--- config.mk ---
export PLATFORM = asap7
export DESIGN_NAME = computation_unit
export DESIGN_NICKNAME = d
export VERILOG_FILES = /design/src/rtl/computation_unit.sv
export SDC_FILE = /design/constraint.sdc
export NUM_CORES = 1
export LEC_CHECK = 0
export ABC_CLOCK_PERIOD_IN_PS = 1587
export BUFFER_PORTS_ARGS = -buffer_cell BUFx2_ASAP7_75t_R
export CAP_MARGIN = 20
export CORE_UTILIZATION = 60
export CORNER = TC
export CTS_CLUSTER_DIAMETER = 20
export DETAILED_ROUTE_END_ITERATION = 10
export PLACE_DENSITY = 0.92
export SLEW_MARGIN = 20
export SYNTH_ARGS = -nofsm -noshare
export SYNTH_HDL_FRONTEND = slang
export SYNTH_SLANG_ARGS = --single-unit
--- constraint.sdc ---
# times in ps, capacitances in fF
create_clock -name clk -period 1587 [get_ports clk]
set_clock_uncertainty 20 [all_clocks]
set_input_delay 79.35 -clock clk [delete_from_list [all_inputs] [get_ports clk]]
set_output_delay 79.35 -clock clk [all_outputs]
set_load 5 [all_outputs]
--- src/rtl/computation_unit.sv ---
// computation_unit: shift/ALU/status stage with a valid/ready handshake.
// Results are committed to the registered C and status outputs, and out_valid
// pulses for one cycle when an operation completes.
// Defining COMPUTATION_MUL_EN adds the iterative shift-add multiplier (op 100),
// which takes WIDTH cycles. Without it, op 100 completes in one cycle with result 0.
module computation_unit #(
    parameter int unsigned WIDTH = 16,
    parameter int unsigned IMM_W = 5
) (
    input  logic             clk,
    input  logic             reset,
    input  logic             in_valid,
    output logic             in_ready,
    input  logic [2:0]       op,
    input  logic [1:0]       shift,
    input  logic             asel,
    input  logic             bsel,
    input  logic             loadc,
    input  logic             loads,
    input  logic [WIDTH-1:0] A,
    input  logic [WIDTH-1:0] B,
    input  logic [IMM_W-1:0] imm,
    output logic             out_valid,
    output logic             busy,
    output logic [WIDTH-1:0] C,
    output logic [2:0]       status
);

    localparam int unsigned MSB = WIDTH - 1;

    logic [WIDTH-1:0] imm_ext;
    logic [WIDTH-1:0] b_shifted;
    logic [WIDTH-1:0] ain;
    logic [WIDTH-1:0] bin;
    logic [WIDTH-1:0] alu_res;
    logic             alu_v;
    logic             accept;

    // Completion bundle: either a single-cycle ALU result or the final multiply step
    logic             done_valid;
    logic [WIDTH-1:0] done_res;
    logic             done_v;
    logic             done_loadc;
    logic             done_loads;

    assign imm_ext = WIDTH'($signed(imm));

    // B pre-shift followed by the A/B operand select
    always_comb begin
        b_shifted = B;
        unique case (shift)
            2'b00: b_shifted = B;
            2'b01: b_shifted = {B[MSB-1:0], 1'b0};
            2'b10: b_shifted = {1'b0, B[MSB:1]};
            2'b11: b_shifted = {B[MSB], B[MSB:1]};
        endcase
        ain = asel ? '0 : A;
        bin = bsel ? imm_ext : b_shifted;
    end

    // Single-cycle ALU result and overflow flag
    always_comb begin
        alu_res = '0;
        alu_v   = 1'b0;
        unique case (op)
            3'b000: begin
                alu_res = ain + bin;
                alu_v   = (ain[MSB] == bin[MSB]) && (alu_res[MSB] != ain[MSB]);
            end
            3'b001: begin
                alu_res = ain - bin;
                alu_v   = (ain[MSB] != bin[MSB]) && (alu_res[MSB] != ain[MSB]);
            end
            3'b010: alu_res = ain & bin;
            3'b011: alu_res = ~bin;
            3'b100: alu_res = '0;
            3'b101: alu_res = ain | bin;
            3'b110: alu_res = ain ^ bin;
            3'b111: alu_res = bin;
        endcase
    end

`ifdef COMPUTATION_MUL_EN
    typedef enum logic {ST_IDLE, ST_MUL} state_t;

    localparam int unsigned CW = $clog2(WIDTH + 1);

    state_t             state;
    state_t             state_next;
    logic [CW-1:0]      count;
    logic [2*WIDTH-1:0] acc;
    logic [2*WIDTH-1:0] acc_next;
    logic [2*WIDTH-1:0] mcand;
    logic [WIDTH-1:0]   mplier;
    logic               mul_loadc;
    logic               mul_loads;
    logic               is_mul;
    logic               last_step;

    assign is_mul    = (op == 3'b100);
    assign in_ready  = !reset && (state == ST_IDLE);
    assign busy      = (state == ST_MUL);
    assign accept    = in_valid && in_ready;
    assign last_step = (state == ST_MUL) && (count == CW'(1));
    assign acc_next  = mplier[0] ? (acc + mcand) : acc;

    // State register
    always_ff @(posedge clk) begin
        if (reset) state <= ST_IDLE;
        else       state <= state_next;
    end

    // Next-state: enter MUL on a multiply accept, leave on the last step
    always_comb begin
        state_next = state;
        unique case (state)
            ST_IDLE: if (accept && is_mul) state_next = ST_MUL;
            ST_MUL:  if (last_step)        state_next = ST_IDLE;
        endcase
    end

    // Multiplier snapshot and one shift-add step per cycle in MUL
    always_ff @(posedge clk) begin
        if (reset) begin
            count     <= '0;
            acc       <= '0;
            mcand     <= '0;
            mplier    <= '0;
            mul_loadc <= 1'b0;
            mul_loads <= 1'b0;
        end else if (accept && is_mul) begin
            count     <= CW'(WIDTH);
            acc       <= '0;
            mcand     <= {{WIDTH{1'b0}}, ain};
            mplier    <= bin;
            mul_loadc <= loadc;
            mul_loads <= loads;
        end else if (state == ST_MUL) begin
            count  <= count - CW'(1);
            acc    <= acc_next;
            mcand  <= {mcand[2*WIDTH-2:0], 1'b0};
            mplier <= {1'b0, mplier[MSB:1]};
        end
    end

    // Completion select: multiply result on its last step, else ALU on accept
    always_comb begin
        done_valid = accept && !is_mul;
        done_res   = alu_res;
        done_v     = alu_v;
        done_loadc = loadc;
        done_loads = loads;
        if (last_step) begin
            done_valid = 1'b1;
            done_res   = acc_next[MSB:0];
            done_v     = |acc_next[2*WIDTH-1:WIDTH];
            done_loadc = mul_loadc;
            done_loads = mul_loads;
        end
    end
`else
    assign in_ready = !reset;
    assign busy     = 1'b0;
    assign accept   = in_valid && in_ready;

    // Completion select: every accepted op completes through the ALU
    always_comb begin
        done_valid = accept;
        done_res   = alu_res;
        done_v     = alu_v;
        done_loadc = loadc;
        done_loads = loads;
    end
`endif

    // Result, status and completion-pulse registers
    always_ff @(posedge clk) begin
        if (reset) begin
            C         <= '0;
            status    <= '0;
            out_valid <= 1'b0;
        end else begin
            out_valid <= done_valid;
            if (done_valid && done_loadc) C <= done_res;
            if (done_valid && done_loads) status <= {done_v, done_res[MSB], (done_res == '0)};
        end
    end

endmodule

==> flow_summary.ini, run 1 <==
[run_status]
status = complete, no violations

[synth]
avgSynthCellArea_um2 = 0.109
synth-seq-area-share = 0.0878
dominantRegCellSynth = DFFHQNx1
ys_top_cells_by_count = 59 x INVx1, 55 x AND2x2, 54 x AO21x1
synth.most_common_cell = INVx1
syn_nets = 661
ys_types = 44
ys_warn_count = 1
synth_area_leaders = DFFHQNx1 8.8%, XNOR2x2 8.2%, AND2x2 7.2%
async_reset_ff_frac = 0
ys_seq_elements = 20
synth_area_um2 = 66.4
synth_top_area_cell = DFFHQNx1
synth_top_area_frac = 0.0878
synth_cells = 609

[floorplan]
start_util = 0.618
core-area_um2 = 107
placementRows = 38
io_pins = 71
fp.dieH_um = 12.5
dieWidth_um = 12.5
dieArea_um2 = 157

[placement]
preCtsSetupSlack_ps = 901
dp_hpwl_mm = 1.22
finalWeightedCongestion = 0.598
port_buffers = 69
placed_cells = 712

[cts]
htreeDepth = 1
cts_tree = built
path_clk_slew_ps = 33
clk_path_buf_depth = 2
clk_root_buffer_cell = BUFx2
clk_latency_ps = 46
cts_sinks = 20
cts_setup_buffers = 0
numCtsBuffers = 3
post_cts_resized = 0
postCtsHoldBufs = 0

[global_route]
grt_max_degree = 30
first_global_vias = 5353
grt_pass1_wl_mm = 2.44
grt_use_total = 0.117
overflow = 0

[worst_setup_path]
cp_common_cell = INVx1
worstPathCellList = BUFx2 -> INVx1 -> NAND2x1 -> INVx1 -> FAx1 -> INVx1 -> FAx1 -> MAJx2 -> AO221x1 -> AO22x1 -> AO21x1 -> AND2x2 -> XNOR2x2 -> AOI221x1 -> AND4x1 -> AO32x1
startpoint_type = input pin
path_max_fanout = 29
cp_data_arrival_time_ps = 647
crit_buf_inv = 4
path_class = input pin to register
cp_slowest_cell = INVx1
cpLargestDelayFamily = buffers and inverters
slowest_delay_ps = 78
required_ps = 1601
end_kind = register

[drt]
m2_length_um = 514
final_antenna_net_count = 0
dr_wl_m4_um = 230
drc_errors = 0
wl_per_cell_um = 2.11
vias = 5842
dr.pass1.iters = 4
vias_per_cell = 8.16
dr_wl_m3_um = 735
drt-initial-drc-count = 180
wl_mm = 1.51

[timing]
worstMarginPinSlew_ps = 229
fin_crit_ps = 633
finalSetupViolations = 0
rsz0062_at_grt = false
drv_slew = 0
slew_headroom = 0.284
fmax_mhz = 1580
post-route-period-util = 0.399
fin_setup_tns_ps = 0
layout_setup_ws_ps = 954
hold_viol_final = 0

[power]
peakVddDrop_v = 0.000798
p_per_area_nw_per_um2 = 1190
p_leak_nw = 56.0
total_power_mw = 0.0841

[run]
max_cap_violations = 0

[hold_path]
hold_class = input pin to register

[layout]
antennaDiodeCount = 0
drive_above_1_share = 0.409
fin_nets = 693
finalNonFillerCells = 716
syn2layout_area_growth_pct = 6.43
utilization = 0.658
cell type report:
cell class,count,area (um^2)
clock buffers,4,0.335
fillers,543,36.8
inverters,61,2.71
multi-input cells,485,54.5
flip-flops and latches,20,5.83
well taps,76,2.22
tie cells,1,0.0437
repair buffers,69,5.03
layer usage:
metal	up-vias	global-route usage	part of all wire
M7	-	0	0
M6	0	0	0
M5	0	0.0229	0.021
M4	34	0.0271	0.15
M3	481	0.239	0.49
M2	3086	0.278	0.34
M1	2241	-	-
power breakdown:
part	internal, mW	switching (mW)	total [mW]	leakage, nW
combinational	0.0279	0.0317	0.0596	51.2
clock	0.00310	0.00448	0.00758	0.341
sequential	0.0164	0.000543	0.0169	4.46
total	0.0474	0.0367	0.0841	56.0
sequential cells by signal, indices dropped and copies added, names as in the netlist:
signal	count
C	16
status	3
out_valid	1
placed cells by master (no fill, tap or decap), drive strengths merged:
master | Yosys | final
AO21 | 54 | 54
OA222 | 2 | 2
AND3 | 22 | 22
AND5 | 5 | 5
NOR2 | 22 | 22
OAI22 | 2 | 2
AND2 | 55 | 55
DFFHQN | 20 | 20
AO221 | 19 | 19
BUF | 42 | 73
MAJ | 19 | 19
FA | 3 | 3
NAND3 | 1 | 1
AO22 | 3 | 3
OR4 | 7 | 7
INV | 61 | 61
AO31 | 1 | 1
AOI21 | 12 | 12
AND4 | 10 | 10
AOI221 | 11 | 11
AO211 | 4 | 4
OA211 | 21 | 21
AO32 | 13 | 13
TIELO | 1 | 1
OAI21 | 21 | 21
OR2 | 12 | 12
AOI211 | 4 | 4
AOI22 | 3 | 3
OA21 | 29 | 29
OR3 | 34 | 34
XOR2 | 4 | 4
OA31 | 3 | 3
NOR3 | 2 | 2
XNOR2 | 39 | 39
OR5 | 2 | 2
NAND2 | 46 | 46
worst paths after layout:
check                              start   endpoint  slack [ps]  cells after the start
worst max-delay path                asel  status[0]         954                     16
worst min-delay path            in_valid  out_valid          32                      2
worst max register to register     C[15]      C[15]        1450                      2
worst min register to register      C[8]       C[8]          41                      2
kinds of logic after synthesis:
| kind of cell | synth area share |
|---|---|
| XOR/XNOR | 0.105 |
| flip-flops | 0.0878 |
| AND/OR/NAND/NOR | 0.300 |
| other | 0.000658 |
| buffers and inverters | 0.0906 |
| AO/OA/AOI/OAI | 0.369 |
| adder cells (fa/ha/maj) | 0.0468 |
per-stage QoR:
stage,hold slack [ps],cell area (um^2)
floorplan,40.2,66.4
global placement,41.7,70.4
detailed placement,42.4,70.4
CTS,30.7,70.7
global route,29.1,70.7
finish,32.2,70.7
No activity file was read; power rests on OpenSTA's default activity.
==> run 2, diff against run 1 <==
--- a/config.mk
+++ b/config.mk
@@ -5,14 +5,14 @@
 export SDC_FILE = /design/constraint.sdc
 export NUM_CORES = 1
 export LEC_CHECK = 0
-export ABC_CLOCK_PERIOD_IN_PS = 1587
+export ABC_CLOCK_PERIOD_IN_PS = 582
 export BUFFER_PORTS_ARGS = -buffer_cell BUFx2_ASAP7_75t_R
 export CAP_MARGIN = 20
-export CORE_UTILIZATION = 60
+export CORE_UTILIZATION = 54
 export CORNER = TC
 export CTS_CLUSTER_DIAMETER = 20
 export DETAILED_ROUTE_END_ITERATION = 10
-export PLACE_DENSITY = 0.92
+export PLACE_DENSITY = 0.88
 export SLEW_MARGIN = 20
 export SYNTH_ARGS = -nofsm -noshare
 export SYNTH_HDL_FRONTEND = slang
==> constraint.sdc (replaced) <==
# times in ps, capacitances in fF
create_clock -name clk -period 582 [get_ports clk]
set_clock_uncertainty 20 [all_clocks]
set_input_delay 29.1 -clock clk [delete_from_list [all_inputs] [get_ports clk]]
set_output_delay 29.1 -clock clk [all_outputs]
set_load 5 [all_outputs]
==> run 2 against run 1 <==
Clock power rose to 2.8 times the previous value. Non-clock buffer count up 12. Register-to-register slack worse by 1000 ps. Sequential share of layout area fell by 0.13 points. Die area rose by 9.3%. Worst hold slack worse by 26 ps. Total power increased to 2.8 times the previous value. Clock-buffer cell count decreased by 1. Final area grew 1.5%. Critical endpoint unchanged.
==> flow_summary.ini, run 2 (synthesis gave the netlist of run 1 again) <==
[floorplan]
dieArea_um2 = 171
io_pins = 71
placementRows = 40
start_util = 0.558
core-area_um2 = 119
dieWidth_um = 13.1
fp.dieH_um = 13.1

[placement]
dp_hpwl_mm = 1.27
port_buffers = 69
preCtsSetupSlack_ps = 16.9
finalWeightedCongestion = 0.605

[power]
seq_power_share = 0.200
p_per_area_nw_per_um2 = 3220
clkPwrFrac = 0.090
p_leak_nw = 57.2
p_sw_mw = 0.0998
power_frac_comb = 0.709
internal-power_mw = 0.132
total_power_mw = 0.231
peakVddDrop_v = 0.00265
switching_share = 0.431

[timing]
layout_setup_ws_ps = 72.3
worstMarginPinSlew_ps = 180
finalSetupViolations = 0
drv_slew = 0
post-route-period-util = 0.876
hold_viol_final = 0
rsz0062_at_grt = false
fin_crit_ps = 510
fin_setup_tns_ps = 0
fmax_mhz = 1960
slew_headroom = 0.439

[cts]
cts_tree = built
cts_setup_buffers = 0
postCtsHoldBufs = 3
path_clk_slew_ps = 21
numCtsBuffers = 3
clk_path_buf_depth = 2
cts_sinks = 20
clk_root_buffer_cell = BUFx4
htreeDepth = 1
clk_latency_ps = 51
post_cts_resized = 0

[drt]
wl_mm = 1.55
wl_per_cell_um = 2.12
drt-initial-drc-count = 144
final_antenna_net_count = 0
vias = 5860
vias_per_cell = 8.02
dr.pass1.iters = 4
drc_errors = 0

[layout]
reg_top3 = C (16), status (3), out_valid (1)
fillers = 637
antennaDiodeCount = 0
drive_above_1_share = 0.419
fin_nets = 705
final_cell_mix = 72 x BUFx2, 59 x INVx1, 55 x AND2x2, 54 x AO21x1, 46 x NAND2x1
largest_register_ffs = 16
layout_commonest_cell = BUFx2
regMostFlops = C
syn2layout_area_growth_pct = 8.08

[hold_path]
hold_class = input pin to register
holdPathStages = 4

[worst_setup_path]
cp_data_arrival_time_ps = 530
path_max_fanout = 17
required_ps = 602
startpoint_type = input pin
r2r_setup_slack_ps = 448
path_class = input pin to register
end_kind = register
ff2ff_path_depth = 2

[global_route]
grt_pass1_wl_mm = 2.51
grt_max_degree = 27
first_global_vias = 5407
grt_use_total = 0.110
overflow = 0

[run]
max_cap_violations = 0

[run_status]
status = complete, no violations
[run 2: area by class of cell]
type	count	area [um^2]	share of cell area
tap	80	2.33	0.0325
timing repair buffer	81	6.04	0.0841
multi-input combinational	485	54.5	0.760
inverter	61	2.71	0.0378
tie	1	0.0437	0.000609
sequential	20	5.83	0.0812
clock buffer	3	0.306	0.00426
[run 2: worst paths after layout]
kind | start | end
worst max-delay path | shift[1] | status[0]
worst min-delay path | loads | status[1]
worst max register to register | C[7] | C[7]
worst min register to register | C[10] | C[10]
[run 2: power groups by stage]
stage | logic (mW) | clock network, mW | registers [mW]
after floorplan | 0.142 | 0 | 0.0478
after global placement | 0.160 | 0 | 0.0479
after detailed placement | 0.162 | 0 | 0.0480
after CTS | 0.163 | 0.0210 | 0.0464
after global routing | 0.170 | 0.0224 | 0.0465
final | 0.164 | 0.0209 | 0.0464
[run 2: worst max-delay path, stage by stage]
cell	delay [ps]
BUFx2	24
BUFx3	41
NOR2x2	29
OA211x2	52
NOR3x2	31
FAx1	44
MAJx2	41
AO221x1	33
AO22x1	33
AO21x1	33
AND2x2	27
XNOR2x2	26
AOI221x1	22
AND4x1	36
AO32x1	25
[run 2: routing by layer]
metal,part of all wire,wire (um),track usage
M7,0,0,0
M6,0,0,0
M5,0.015,23,0.0161
M4,0.14,221,0.0218
M3,0.50,775,0.232
M2,0.34,532,0.258
[run 2: stage by stage]
| step | hold slack, ps | instance area, um^2 | std cells | util |
|---|---|---|---|---|
| 6_report | 6.55 | 71.8 | 731 | 0.603 |
| 5_1_grt | 6.24 | 71.8 | 731 | 0.603 |
| 4_1_cts | 4.78 | 71.8 | 731 | 0.603 |
| 3_5_place_dp | 36.6 | 71.3 | 725 | 0.599 |
| 3_3_place_gp | 36.4 | 71.3 | 725 | 0.599 |
| 2_1_floorplan | 16.7 | 66.4 | 609 | - |
==> run 3, diff against run 2 <==
--- a/config.mk
+++ b/config.mk
@@ -12,6 +12,7 @@
 export CORNER = TC
 export CTS_CLUSTER_DIAMETER = 20
 export DETAILED_ROUTE_END_ITERATION = 10
+export GPL_TIMING_DRIVEN = 0
 export PLACE_DENSITY = 0.88
 export SLEW_MARGIN = 20
 export SYNTH_ARGS = -nofsm -noshare
==> run 3 against run 2 <==
First-iteration DRC count is 0.69% higher. Global-route usage increased by 0.42 points. Final area up 3.2%. Critical endpoint unchanged. Largest power group unchanged.
==> flow_summary.ini, run 3 (synthesis gave the netlist of run 1 again) <==
[global_route]
grt_pass1_wl_mm = 2.58
grt-busiest-layer = M2
grtUsagem4 = 0.0180
gr-usage-m3 = 0.256
overflow = 0
grt_use_total = 0.114
first_global_vias = 5621
grt_max_degree = 12
m2_usage = 0.257

[floorplan]
fp.dieH_um = 13.1
io_pins = 71
dieWidth_um = 13.1
placementRows = 40
core-area_um2 = 119
dieArea_um2 = 171
start_util = 0.558

[layout]
largest_register_ffs = 16
final_cell_mix = 100 x BUFx2, 59 x INVx1, 55 x AND2x2, 54 x AO21x1, 46 x NAND2x1
antennaDiodeCount = 0
drive_above_1_share = 0.444
reg_top3 = C (16), status (3), out_valid (1)
finalNonFillerCells = 760
regMostFlops = C
fin_nets = 733
fillers = 588
syn2layout_area_growth_pct = 11.5
layout_commonest_cell = BUFx2

[run]
max_cap_violations = 0

[placement]
placed_cells = 752
finalWeightedCongestion = 0.602
preCtsSetupSlack_ps = -33.1
dp_hpwl_mm = 1.33
port_buffers = 63

[timing]
post-route-period-util = 0.963
finalSetupViolations = 0
fmax_mhz = 1780
worstMarginPinSlew_ps = 71.4
rsz0062_at_grt = false
fin_crit_ps = 561
hold_viol_final = 0
slew_headroom = 0.777
drv_slew = 0
layout_setup_ws_ps = 21.4

[drt]
dr.pass1.iters = 4
vias_per_cell = 7.89
final_antenna_net_count = 0
drt-initial-drc-count = 145
vias = 5993
drc_errors = 0
wl_per_cell_um = 2.11
wl_mm = 1.60

[worst_setup_path]
r2r_setup_slack_ps = 444
cp_data_arrival_time_ps = 581
end_kind = register
required_ps = 602
ff2ff_path_depth = 3
startpoint_type = input pin
path_max_fanout = 10
path_class = input pin to register

[cts]
clk_latency_ps = 51
numCtsBuffers = 3
clk_root_buffer_cell = BUFx4
cts_tree = built
htreeDepth = 1
post_cts_resized = 0
clk_path_buf_depth = 2
cts_sinks = 20
path_clk_slew_ps = 22

[power]
p_leak_nw = 59.9
p_per_area_nw_per_um2 = 3230
peakVddDrop_v = 0.00258

[hold_path]
holdPathStages = 4
hold_class = input pin to register

[run_status]
status = complete, no violations
## run 3: per-stage QoR
| stage | area (um^2) | setup TNS (ps) | hold WS, ps | total power, mW | utilization |
|---|---|---|---|---|---|
| 5_1_grt | 74.1 | 0 | 6.23 | 0.247 | 0.623 |
| 4_1_cts | 74.1 | 0 | 5.24 | 0.238 | 0.623 |
| 6_report | 74.1 | 0 | 6.51 | 0.239 | 0.623 |
| 2_1_floorplan | 66.4 | 0 | 16.7 | 0.190 | - |
| 3_3_place_gp | 73.4 | -30.8 | 36.5 | 0.211 | 0.617 |
| 3_5_place_dp | 73.4 | -33.1 | 37.4 | 0.214 | 0.617 |
## run 3: what timing repair did
item / in CTS / in global routing
setup buffers: 0 / 0
setup endpoints to repair: 0 / 0
endpoints found under the hold margin: 11 / 0
hold buffers: 4 / 0
## run 3: critical path, stage by stage
cell      delay, ps
BUFx2            15
INVx1            12
BUFx2            35
BUFx2            44
BUFx2            45
AND3x1           39
FAx1             19
INVx1            23
FAx1             33
MAJx2            40
AO221x1          35
AO22x1           34
AO21x1           34
AND2x2           27
XNOR2x2          26
AOI221x1         21
AND4x1           34
AO32x1           26
## run 3: layer usage
| layer | part of all wire | wire [um] | vias to the layer above |
|---|---|---|---|
| M1 | - | - | 2318 |
| M2 | 0.35 | 559 | 3201 |
| M3 | 0.51 | 820 | 443 |
| M4 | 0.12 | 196 | 31 |
| M5 | 0.015 | 24 | 0 |
| M6 | 0 | 0 | 0 |
| M7 | 0 | 0 | - |
## run 3: final timing paths
kind	from	to
worst min-delay path	loads	status[1]
worst max-delay path	asel	status[0]
worst min register to register	C[14]	C[14]
worst max register to register	status[2]	status[2]
## run 3: layout make-up
type                    instances  area [um^2]  share of cell area
inverters                      61         2.71              0.0366
plain buffers                  42         3.31              0.0447
tie cells                       1       0.0437            0.000591
clock buffers                   4        0.423             0.00571
repair buffers                 67         4.88              0.0659
flip-flops and latches         20         5.83              0.0787
multi-input cells             485         54.5               0.736
well taps                      80         2.33              0.0315
## run 3: power breakdown
part           total, mW  internal [mW]  switching [mW]
clock             0.0246         0.0125          0.0121
sequential        0.0463         0.0448         0.00153
combinational      0.168         0.0805          0.0879
